==> src/rtl/mod_n_step_counter.sv <==
// Modulo-N counter with hold/+1/+2/-1 step modes, parallel load and
// registered wrap/borrow/load-error strobes for cascading digits.
module mod_n_step_counter #(
    parameter int MODULUS = 10,
    parameter int WIDTH   = 4
) (
    input  logic             Clock,
    input  logic             Reset,
    input  logic             En,
    input  logic [1:0]       Mode,
    input  logic             Load,
    input  logic [WIDTH-1:0] LoadValue,
    output logic [WIDTH-1:0] Count,
    output logic             Wrap,
    output logic             Borrow,
    output logic             LoadErr,
    output logic             AtMax
);

    if (MODULUS < 3) begin : g_bad_modulus
        $error("mod_n_step_counter: MODULUS must be at least 3");
    end
    if ((1 << WIDTH) < MODULUS) begin : g_bad_width
        $error("mod_n_step_counter: WIDTH too small for MODULUS");
    end

    typedef enum logic [1:0] {
        MODE_HOLD = 2'b00,
        MODE_INC1 = 2'b01,
        MODE_INC2 = 2'b10,
        MODE_DEC  = 2'b11
    } mode_e;

    localparam logic [WIDTH:0]   MOD_W = (WIDTH+1)'(MODULUS);
    localparam logic [WIDTH-1:0] MAX_V = WIDTH'(MODULUS - 1);

    logic [WIDTH-1:0] count_q, count_d;
    logic             wrap_q, wrap_d;
    logic             borrow_q, borrow_d;
    logic             lerr_q, lerr_d;

    logic [WIDTH:0]   sum;
    logic             in_range;
    logic             load_ok;
    mode_e            mode;

    assign mode     = mode_e'(Mode);
    // One spare bit so Count + 2 never overflows when MODULUS == 2**WIDTH.
    assign sum      = {1'b0, count_q}
                    + ((mode == MODE_INC2) ? (WIDTH+1)'(2)
                                           : (WIDTH+1)'(1));
    assign in_range = ({1'b0, count_q} < MOD_W);
    assign load_ok  = ({1'b0, LoadValue} < MOD_W);

    always_comb begin
        count_d  = count_q;
        wrap_d   = 1'b0;
        borrow_d = 1'b0;
        lerr_d   = 1'b0;
        if (Load) begin
            if (load_ok) begin
                count_d = LoadValue;
            end else begin
                count_d = '0;
                lerr_d  = 1'b1;
            end
        end else if (!in_range) begin
            count_d = '0;
        end else if (En) begin
            unique case (mode)
                MODE_HOLD: count_d = count_q;
                MODE_INC1,
                MODE_INC2: begin
                    if (sum >= MOD_W) begin
                        count_d = WIDTH'(sum - MOD_W);
                        wrap_d  = 1'b1;
                    end else begin
                        count_d = sum[WIDTH-1:0];
                    end
                end
                MODE_DEC: begin
                    if (count_q == '0) begin
                        count_d  = MAX_V;
                        borrow_d = 1'b1;
                    end else begin
                        count_d = count_q - WIDTH'(1);
                    end
                end
                default: count_d = count_q;
            endcase
        end
    end

    always_ff @(posedge Clock) begin
        if (Reset) begin
            count_q  <= '0;
            wrap_q   <= 1'b0;
            borrow_q <= 1'b0;
            lerr_q   <= 1'b0;
        end else begin
            count_q  <= count_d;
            wrap_q   <= wrap_d;
            borrow_q <= borrow_d;
            lerr_q   <= lerr_d;
        end
    end

    assign Count   = count_q;
    assign Wrap    = wrap_q;
    assign Borrow  = borrow_q;
    assign LoadErr = lerr_q;
    assign AtMax   = (count_q == MAX_V);

endmodule

==> config.mk <==
export PLATFORM = asap7
export DESIGN_NAME = mod_n_step_counter
export DESIGN_NICKNAME = d
export VERILOG_FILES = /design/src/rtl/mod_n_step_counter.sv
export SDC_FILE = /design/constraint.sdc
export NUM_CORES = 1
export LEC_CHECK = 0
export CORE_MARGIN = 2.5
export CORE_UTILIZATION = 61
export CORNER = TC
export DETAILED_ROUTE_END_ITERATION = 6
export DONT_BUFFER_PORTS = 1
export PLACE_DENSITY_LB_ADDON = 0.3
export SLEW_MARGIN = 25
export SYNTH_ARGS = -nofsm -noshare
export SYNTH_HDL_FRONTEND = slang
export SYNTH_SLANG_ARGS = --single-unit
==> constraint.sdc <==
# times in ps, capacitances in fF
create_clock -name Clock -period 280 [get_ports Clock]
set_clock_uncertainty 5 [all_clocks]
set_input_delay 70 -clock Clock [delete_from_list [all_inputs] [get_ports Clock]]
set_output_delay 70 -clock Clock [all_outputs]
set_load 0.5 [all_outputs]
# Word-level counts from Yosys, hierarchy flattened
# Index checks and enable logic that the tools add are counted.
classes:
  addsub: 3
  n_mul: 0
  div: 0
  order_cmp: 3
  eq_ne: 6
  n_shift: 0
  n_mux: 11
  bitwise_logic: 5
  reduce_logical: 7
ops:
  columns: ["cell", "n"]
  rows:
  - ["$mux W4", 6]
  - ["$reduce_or A5 Y1", 2]
  - ["$lt A4 B4 Y1 const B", 2]
  - ["$pmux W4 S2", 1]
  - ["$ne A3 B3 Y1 const B", 2]
  - ["$add A4 B2 Y5", 1]
  - ["$ge A5 B4 Y1 const B", 1]
  - ["$not A1 Y1", 5]
  - ["$eq A2 B2 Y1 const B", 2]
  - ["$eq A4 B4 Y1 const B", 1]
  - ["$logic_not A4 Y1", 1]
  - ["$reduce_or A2 Y1", 2]
  - ["$sub A4 B1 Y4 const B", 1]
  - ["$sub A4 B4 Y4 const B", 1]
  - ["$mux W1", 3]
  - ["$eq A2 B1 Y1 const B", 1]
  - ["$logic_not A2 Y1", 1]
  - ["$mux W2", 1]
  - ["$reduce_and A2 Y1", 1]
totals:
  register_bits: 7
  latchBits: 0
  ram_bits: 0
  romBits: 0
  n_memories: 0

# Logic depth before layout (Yosys ltp)
# Gate-level depths: netlist of the first run.
depth:
  ltp_word: 9
  depth_mapped: 7

# Least setup slack after synthesis of the first run
# Ideal clock, no wire load.
synth_path:
  path_kind: "flip-flop to flip-flop"
  from: "register count_q[1], in the netlist Count[1]"
  to: "register count_q[1], in the netlist Count[1]"
  arrival_time_ps: 197.3
  required_time_ps: 254.3
  slack_ps: 57.0
  path_stages_with_launch: 7
  n_path_buf: 1
  synth_period_minus_slack_ps: 223.0
  cell_sequence: "DFFHQNx1 -> NAND2x1 -> AO21x1 -> BUFx6f -> NOR2x2 -> AO221x1 -> AOI21x1"
synth_via:
  elab_chain_cells: 7
  word_cells_on_any_way: 15
  cone_classes: "3 x add/sub; 2 x order compare; 2 x eq/ne; 6 x mux; 2 x reduce/logical"
synth_lines:
  columns: ["element", "line", "text"]
  rows:
  - ["from (decl)", "37", "logic [WIDTH-1:0] count_q, count_d;"]
  - ["from (signal assigned)", "101", "count_q <= count_d;"]
  - ["$add A4 B2 Y5", "50", "+ ((mode == MODE_INC2) ? (WIDTH+1)'(2)"]
  - ["$sub A4 B4 Y4 or $ge A5 B4 Y1 (tied branches)", "75, 74", null]
  - ["$mux W4", "74", "if (sum >= MOD_W) begin"]
  - ["$pmux W4 S2", "70", "unique case (mode)"]
  - ["$mux W4", "69", "end else if (En) begin"]
  - ["$mux W4", "67", "end else if (!in_range) begin"]
  - ["$mux W4", "60", "if (Load) begin"]
# Parallel ways exist; a longest one is shown, timed or not. The select of a mux whose other input is x is not followed.
# A chain may end at the register's enable or synchronous reset.

# Final worst setup path of the first run
layout_path:
  from: "register count_q[3], in the netlist Count[3]"
  to: "output port AtMax"
layout_via:
  elab_chain_cells: 1
layout_lines:
  columns: ["element", "line", "text"]
  rows:
  - ["$eq A4 B4 Y1", "112", "assign AtMax = (count_q == MAX_V);"]
  - ["to (decl)", "17", "output logic AtMax"]
# No other way between the ends.

==> metrics.yaml, run 1 <==
outcome: "completed"
cp.required_ps: 205
leakagePower_nw: 8.147
synth-seq-cells: 7
hold_path_class: "in2reg"
cts.clk_slew.worst_paths_ps: 14
insertion_delay_ps: 38
peakVddDrop_mv: 2.098
coreArea_um2: 15.31
port-buffer-count: 0
ioPinCount: 18
comb_power_share_pct: 33.7
synthTopCellsByArea: "DFFHQNx1 20%, AOI21x1 6.7%, INVx1 6.7%"
initialDrtViolationCount: 34
syn_nets: 101
hpwl_um: 185.7
synth-simple-area-share_pct: 34.41
grt_overflow: 0
wirelength_um: 228
avgSynthCellArea_um2: 0.1146
p_clk_share_pct: 27.9
finalMaxSlewViolations: 0
layout_commonest_cell: "INVx1"
m2_length_um: 70
synth_compound_area_share_pct: 25.87
cts-root-buf: "BUFx2"
grt_max_degree: 15
die_h_um: 9.133
cts_sinks: 7
startpoint_type: "register"
drive_above_1_share_pct: 28.26
vias_per_cell: 6.925
wl_per_cell_um: 1.900
ant_nets: 0
htree_levels: 1
synth_comb_area_leader: "simple AND/OR/NAND/NOR gates"
seq_area_frac_synth_pct: 19.58
swShare_pct: 32.26
power_density_nw_per_um2: 8516
path_class: "reg2out"
fp.dieW_um: 9.133
grt_pass1_vias: 780
period_share_pct: 94.38
drt-pass1-iter-count: 5
crit_arrival_ps: 189
syn_inst: 91
power.internal_uw: 62.14
vias: 831
p_seq_share_pct: 38.5
track_usage_pct: 3.388
power.total_uw: 91.75
cts_setup_buffers: 0
synth_area_leader_cell: "DFFHQNx1"
cts_max_path_buffers: 2
final_net_count: 103
area_growth_syn_to_layout_pct: 3.353
start_util_pct: 68.10
path_max_fanout: 9
dr_wl_m4_um: 37
synthAdderAreaFrac_pct: 0
fin_crit_ps: 264.3
finalWorstSetupSlack_ps: 15.73
place.gp.congestion: 0.5076
fillerInstances: 89
layout_common_cells: "16 x INVx1, 7 x DFFHQNx1, 7 x OR3x1"
end_kind: "output pin"
post_cts_resized: 0
synthXorXnorAreaFrac_pct: 1.538
grt_pass1_wl_um: 369
n_antenna_cell: 0
numCtsBuffers: 3
rsz0062_at_grt: "no"
relSlewSlack_pct: 77.39
setup_viol: 0
syn-cell-area_um2: 10.43
tns_ps: 0
ys_types: 31
hold_violations: 0
drc_errors: 0
rows: 14
yosys_warnings: 1
max_freq_ghz: 3.784
cts_tree: "done"
hold_buffers: 0
yosysTopAreaCellShare_pct: 19.58
power_switching_uw: 29.60
dp_slack_ps: 39.65
maxCapViolCount: 0
die_area_um2: 83.41
wl_m3_um: 104
worstMarginPinSlew_ps: 72.34
## metal layers
| layer | global-route usage [%] | share of wire [%] | vias to the layer above |
|---|---|---|---|
| M1 | - | - | 323 |
| M2 | 5.894 | 31 | 430 |
| M3 | 6.326 | 46 | 66 |
| M4 | 2.316 | 16 | 12 |
| M5 | 2.149 | 6.6 | 0 |
| M6 | 0 | 0 | 0 |
| M7 | 0 | 0 | - |
## flip-flops by register name, summed over array words and instances, names as in the netlist
register and count:
Count 4, Wrap 1, Borrow 1, LoadErr 1
## Yosys cell counts
library cell,instances
OA211x2,2
OR2x2,2
AND4x1,6
AND3x4,1
OAI21x1,1
INVx3,1
INVx1,16
AND3x1,3
OR5x1,1
OR4x1,3
AOI22x1,1
AND3x2,1
AOI211x1,1
XNOR2x2,1
OR3x1,7
AO32x1,2
BUFx6f,4
AO21x1,4
AOI21x1,6
AND4x2,1
BUFx12f,1
OA21x2,3
AO33x2,1
NAND2x2,1
DFFHQNx1,7
AND2x2,3
NAND2x1,6
AO221x1,2
NOR2x2,1
BUFx8,1
INVx8,1
## logic make-up after synthesis
family,after synthesis
AO/OA/AOI/OAI,23
XOR/XNOR,1
buffers and inverters,24
flip-flops,7
AND/OR/NAND/NOR,36
## stage by stage
step                      std cells  instance area [um2]  hold slack, ps  utilization [%]
after CTS                       120                10.77           26.23            70.38
final                           120                10.77           26.87            70.38
after detailed placement        116                10.48           67.84            68.48
after global placement          116                10.48           67.91            68.48
after floorplan                  91                10.42           67.05                -
after global routing            120                10.77           24.59            70.38
## worst paths after layout
| path | start | to | slack, ps | cells past startpoint |
|---|---|---|---|---|
| max reg2reg | Count[2] | Count[3] | 42 | 5 |
| max | Count[3] | AtMax | 16 | 3 |
| min | Load | LoadErr | 27 | 1 |
| min reg2reg | Count[1] | Count[1] | 97 | 2 |
## final cells by class
type | count | area, um2 | share of cell area [%]
Clock buffer | 4 | 0.2916 | 2.706
Inverter | 18 | 0.9185 | 8.525
Multi-Input combinational cell | 60 | 6.444 | 59.81
Sequential cell | 7 | 2.041 | 18.94
Tap cell | 28 | 0.8165 | 7.578
Timing Repair Buffer | 3 | 0.2624 | 2.436
## power by group through the flow
stage | sequential, mW | combinational (mW) | clock [mW]
after global placement | 0.0361 | 0.0305 | 0
after detailed placement | 0.0361 | 0.0308 | 0
after floorplan | 0.0343 | 0.0347 | 0
after CTS | 0.0353 | 0.0310 | 0.0257
after global routing | 0.0354 | 0.0323 | 0.0271
final | 0.0353 | 0.0309 | 0.0256
## critical path, cell delays in order, from the launching register on
cell      delay (ps)
DFFHQNx1          73
BUFx3             39
OR3x1             30
INVx1             10
(Power assumes the default switching activity.)
==> run 2, diff against run 1 <==
--- a/config.mk
+++ b/config.mk
@@ -7,3 +7,3 @@
 export LEC_CHECK = 0
-export CORE_MARGIN = 2.5
+export CORE_MARGIN = 1
 export CORE_UTILIZATION = 61
==> constraint.sdc (replaced) <==
# times in ps, capacitances in fF
create_clock -name Clock -period 280 [get_ports Clock]
set_clock_uncertainty 5 [all_clocks]
set_input_delay 42 -clock Clock [delete_from_list [all_inputs] [get_ports Clock]]
set_output_delay 42 -clock Clock [all_outputs]
set_load 0.5 [all_outputs]
==> run 2 against run 1 <==
Utilization down 4.4 points. Count of clock-buffer cells in the layout stayed put. Fmax grew 4.2%. Sequential share of layout area decreased by 0.33 points. First-iteration DRC count down 24%. Sequential power is essentially flat. Final area up 1.8%. Worst hold slack got worse by 16 ps. Clock power down 4%. Setup slack gained 11 ps. Wire length fell by 16%. Global-route usage rose by 3.2 points. Highest routed layer unchanged.
==> metrics.yaml, run 2 (synthesized netlist as in run 1, its figures left out) <==
outcome: "completed"
fin_crit_ps: 253.6
fillerInstances: 95
finalMaxSlewViolations: 0
path_max_fanout: 8
cts_sinks: 7
maxCapViolCount: 0
n_antenna_cell: 0
insertion_delay_ps: 36
period_share_pct: 90.58
cp.required_ps: 299
end_kind: "register"
crit_arrival_ps: 272
grt_overflow: 0
max_freq_ghz: 3.943
rsz0062_at_grt: "no"
hpwl_um: 155.3
relSlewSlack_pct: 76.92
wl_per_cell_um: 1.548
numCtsBuffers: 3
final_net_count: 105
hold_path_class: "in2reg"
vias: 801
port-buffer-count: 0
grt_pass1_wl_um: 314
largest_reg_flops: 4
ioPinCount: 18
die_h_um: 6.133
startpoint_type: "register"
rows: 15
layout_common_cells: "16 x INVx1, 7 x DFFHQNx1, 7 x OR3x1, 7 x BUFx2"
path_class: "reg2reg"
cts-root-buf: "BUFx2"
cts_tree: "done"
post_cts_resized: 0
drc_errors: 0
cp_top_family: "compound AO/OA/AOI/OAI gates"
grt_pass1_vias: 740
drt-pass1-iter-count: 4
vias_per_cell: 6.460
worstMarginPinSlew_ps: 73.87
track_usage_pct: 6.602
htree_levels: 1
leakagePower_nw: 8.292
critical-path-max-stage-delay_ps: 77
place.gp.congestion: 0.4904
cts.clk_slew.worst_paths_ps: 14
drive_above_1_share_pct: 29.79
die_area_um2: 37.61
tns_ps: 0
layout_commonest_cell: "INVx1"
power_density_nw_per_um2: 8277
initialDrtViolationCount: 26
ant_nets: 0
cp_slowest_cell: "DFFHQNx1"
fp.dieW_um: 6.133
worst-path-buf-inv: 0
fin_area_um2: 10.96
peakVddDrop_mv: 3.066
wirelength_um: 192
setup_viol: 0
start_util_pct: 62.72
coreArea_um2: 16.62
area_growth_syn_to_layout_pct: 5.172
grt_max_degree: 15
path_cells: "NAND2x1 -> AO21x1 -> NOR2x2 -> AO221x1 -> AOI21x1"
hold_violations: 0
dpl-instance-area_um2: 10.45
cts_max_path_buffers: 2
[run 2: area by class of cell]
class / instances / area (um2) / area share (%)
Clock buffer: 4 / 0.2916 / 2.660
Timing Repair Buffer: 5 / 0.3937 / 3.590
Sequential cell: 7 / 2.041 / 18.62
Multi-Input combinational cell: 60 / 6.444 / 58.78
Inverter: 18 / 0.9185 / 8.378
Tap cell: 30 / 0.8748 / 7.979
[run 2: timing repair]
item                      CTS  global route
hold endpoints to repair    0             2
setup buffers               0             0
hold buffers                0             3
[run 2: power by group]
part	total [mW]	internal, mW	switching (mW)	leakage (nW)
clock	0.0245	0.0144	0.0101	0.273
combinational	0.0309	0.0160	0.0149	6.46
sequential	0.0353	0.0320	0.00337	1.56
[run 2: final timing paths]
path | to | cells after the start | slack (ps) | from
setup / recovery | Count[1] | 5 | 26 | Count[2]
hold / removal | Count[2] | 2 | 11 | Reset
setup reg to reg | Count[1] | 5 | 26 | Count[2]
hold reg to reg | Count[1] | 2 | 99 | Count[1]
[run 2: stage by stage]
stage          power (mW)  setup WS [ps]  hold slack, ps  std cells  utilization (%)
6_report          0.09075          26.39           10.94        124            65.96
2_1_floorplan     0.06902          57.03           39.05         91                -
3_5_place_dp      0.06641          25.41           40.44        117            62.89
5_1_grt           0.09334          18.12           10.46        124            65.96
3_3_place_gp      0.06602          32.91           40.73        117            62.89
4_1_cts           0.08995          28.66          0.5603        121            64.65
[run 2: layer usage]
metal	up-vias	routed length (um)	global-route usage, %
M1	327	-	-
M2	413	70	14.04
M3	54	95	14.39
M4	7	20	2.364
M5	0	6	1.092
M6	0	0	0
M7	-	0	0
==> run 3, diff against run 2 <==
- CELL_PAD_IN_SITES_DETAIL_PLACEMENT: not set -> 2
- CELL_PAD_IN_SITES_GLOBAL_PLACEMENT: not set -> 2
- CORE_UTILIZATION: 61 -> 37
==> run 3 against run 2 <==
Clock power rose by 4%. Utilization shrank 24 points. Count of clock-buffer cells in the layout stayed put. Global-route usage shrank 0.55 points. Fmax grew 1.3%. Largest cell class unchanged. Largest power group unchanged. Highest routed layer unchanged.
==> metrics.yaml, run 3 (synthesized netlist as in run 1, its figures left out) <==
min_to: "Wrap"
rsz0062_at_grt: "no"
period_share_pct: 89.38
coreArea_um2: 26.87
grt_pass1_wl_um: 401
die_h_um: 7.308
cts-root-buf: "BUFx2"
hp-start: "Reset"
cts_sinks: 7
place.gp.congestion: 0.4814
fin_area_um2: 11.28
cts.clk_slew.worst_paths_ps: 16
outcome: "completed"
rows: 19
crit_arrival_ps: 271
cts_setup_buffers: 0
grt_max_degree: 15
rr_worst_depth: 5
leakagePower_nw: 8.444
dpl-instance-area_um2: 10.77
min_path_cells: 2
final_net_count: 106
power.total_uw: 92.64
largest_reg_flops: 4
hold_path_class: "in2reg"
wirelength_um: 240
power_density_nw_per_um2: 8209
cts_tree: "done"
track_usage_pct: 6.050
tns_ps: 0
layout_commonest_cell: "INVx1"
relSlewSlack_pct: 78.77
path_max_fanout: 7
vias: 797
drc_errors: 0
ant_nets: 0
rr_startpoint: "Count[1]"
cts_max_path_buffers: 2
fin_crit_ps: 250.3
finalMaxSlewViolations: 0
startpoint_type: "register"
htree_levels: 1
path_class: "reg2reg"
worstMarginPinSlew_ps: 67.93
peakVddDrop_mv: 3.774
layout_common_cells: "16 x INVx1, 7 x DFFHQNx1, 7 x OR3x1, 7 x BUFx2"
vias_per_cell: 5.992
initialDrtViolationCount: 27
wl_per_cell_um: 1.805
fillerInstances: 189
n_antenna_cell: 0
numCtsBuffers: 3
critPathLaunch: "Count[1]"
timing.rr.end: "Count[1]"
start_util_pct: 38.80
port-buffer-count: 0
max_freq_ghz: 3.996
end_kind: "register"
hpwl_um: 193.8
die_area_um2: 53.41
rrSetupSlack_ps: 30
fp.dieW_um: 7.308
area_growth_syn_to_layout_pct: 8.248
cp.required_ps: 301
ioPinCount: 18
drt-pass1-iter-count: 3
drive_above_1_share_pct: 30.53
hold_violations: 0
setup_viol: 0
insertion_delay_ps: 37
grt_overflow: 0
grt_pass1_vias: 843
maxCapViolCount: 0
run 3: cell types whose count changed in the layout (fill, tap and decap cells not counted), sizes merged:
cell  before  now
BUF        9   10
run 3: per-layer routing:
metal	global-route usage (%)	wire length, um	vias up
M2	12.67	90	417
M4	2.518	24	10
M1	-	-	329
M3	12.58	115	41
M5	1.578	10	0
M6	0	0	0
M7	0	0	-
run 3: area by class of cell:
cell class | count | area [um2] | area share (%)
Clock buffer | 4 | 0.2916 | 2.584
Inverter | 18 | 0.9185 | 8.140
Multi-Input combinational cell | 60 | 6.444 | 57.11
Sequential cell | 7 | 2.041 | 18.09
Tap cell | 38 | 1.108 | 9.819
Timing Repair Buffer | 6 | 0.4811 | 4.264
run 3: critical path, stage by stage, from the launching register on:
cell	delay (ps)
DFFHQNx1	73
NAND2x1	29
AO21x1	49
NOR2x2	29
AO221x1	39
AOI21x1	14
run 3: power breakdown:
group	internal (mW)	switching, mW	leakage [nW]
logic	0.0164	0.0166	6.61
clock network	0.0144	0.0110	0.273
registers	0.0319	0.00235	1.56
run 3: repair_timing:
item | in CTS | in global routing
hold buffers | 3 | 0
endpoints found under the hold margin | 2 | 0
gates resized for setup | 0 | 0
run 3: stage by stage:
| step | setup WS [ps] | std cells | util (%) | hold slack [ps] |
|---|---|---|---|---|
| after global placement | 34.50 | 126 | 40.10 | 39.62 |
| after detailed placement | 25.59 | 126 | 40.10 | 39.88 |
| after CTS | 31.39 | 133 | 42.00 | 9.581 |
| after global routing | 20.05 | 133 | 42.00 | 9.609 |
| after floorplan | 57.03 | 91 | - | 39.05 |
| final | 29.73 | 133 | 42.00 | 9.930 |
run 3: how the worst max path moves through the flow:
stage               slack (ps)  endpoint
floorplan                   57  Count[1]
global placement            34  Count[2]
detailed placement          26  Count[1]
CTS                         31  Count[1]
global route                20  Count[1]
finish                      30  Count[1]
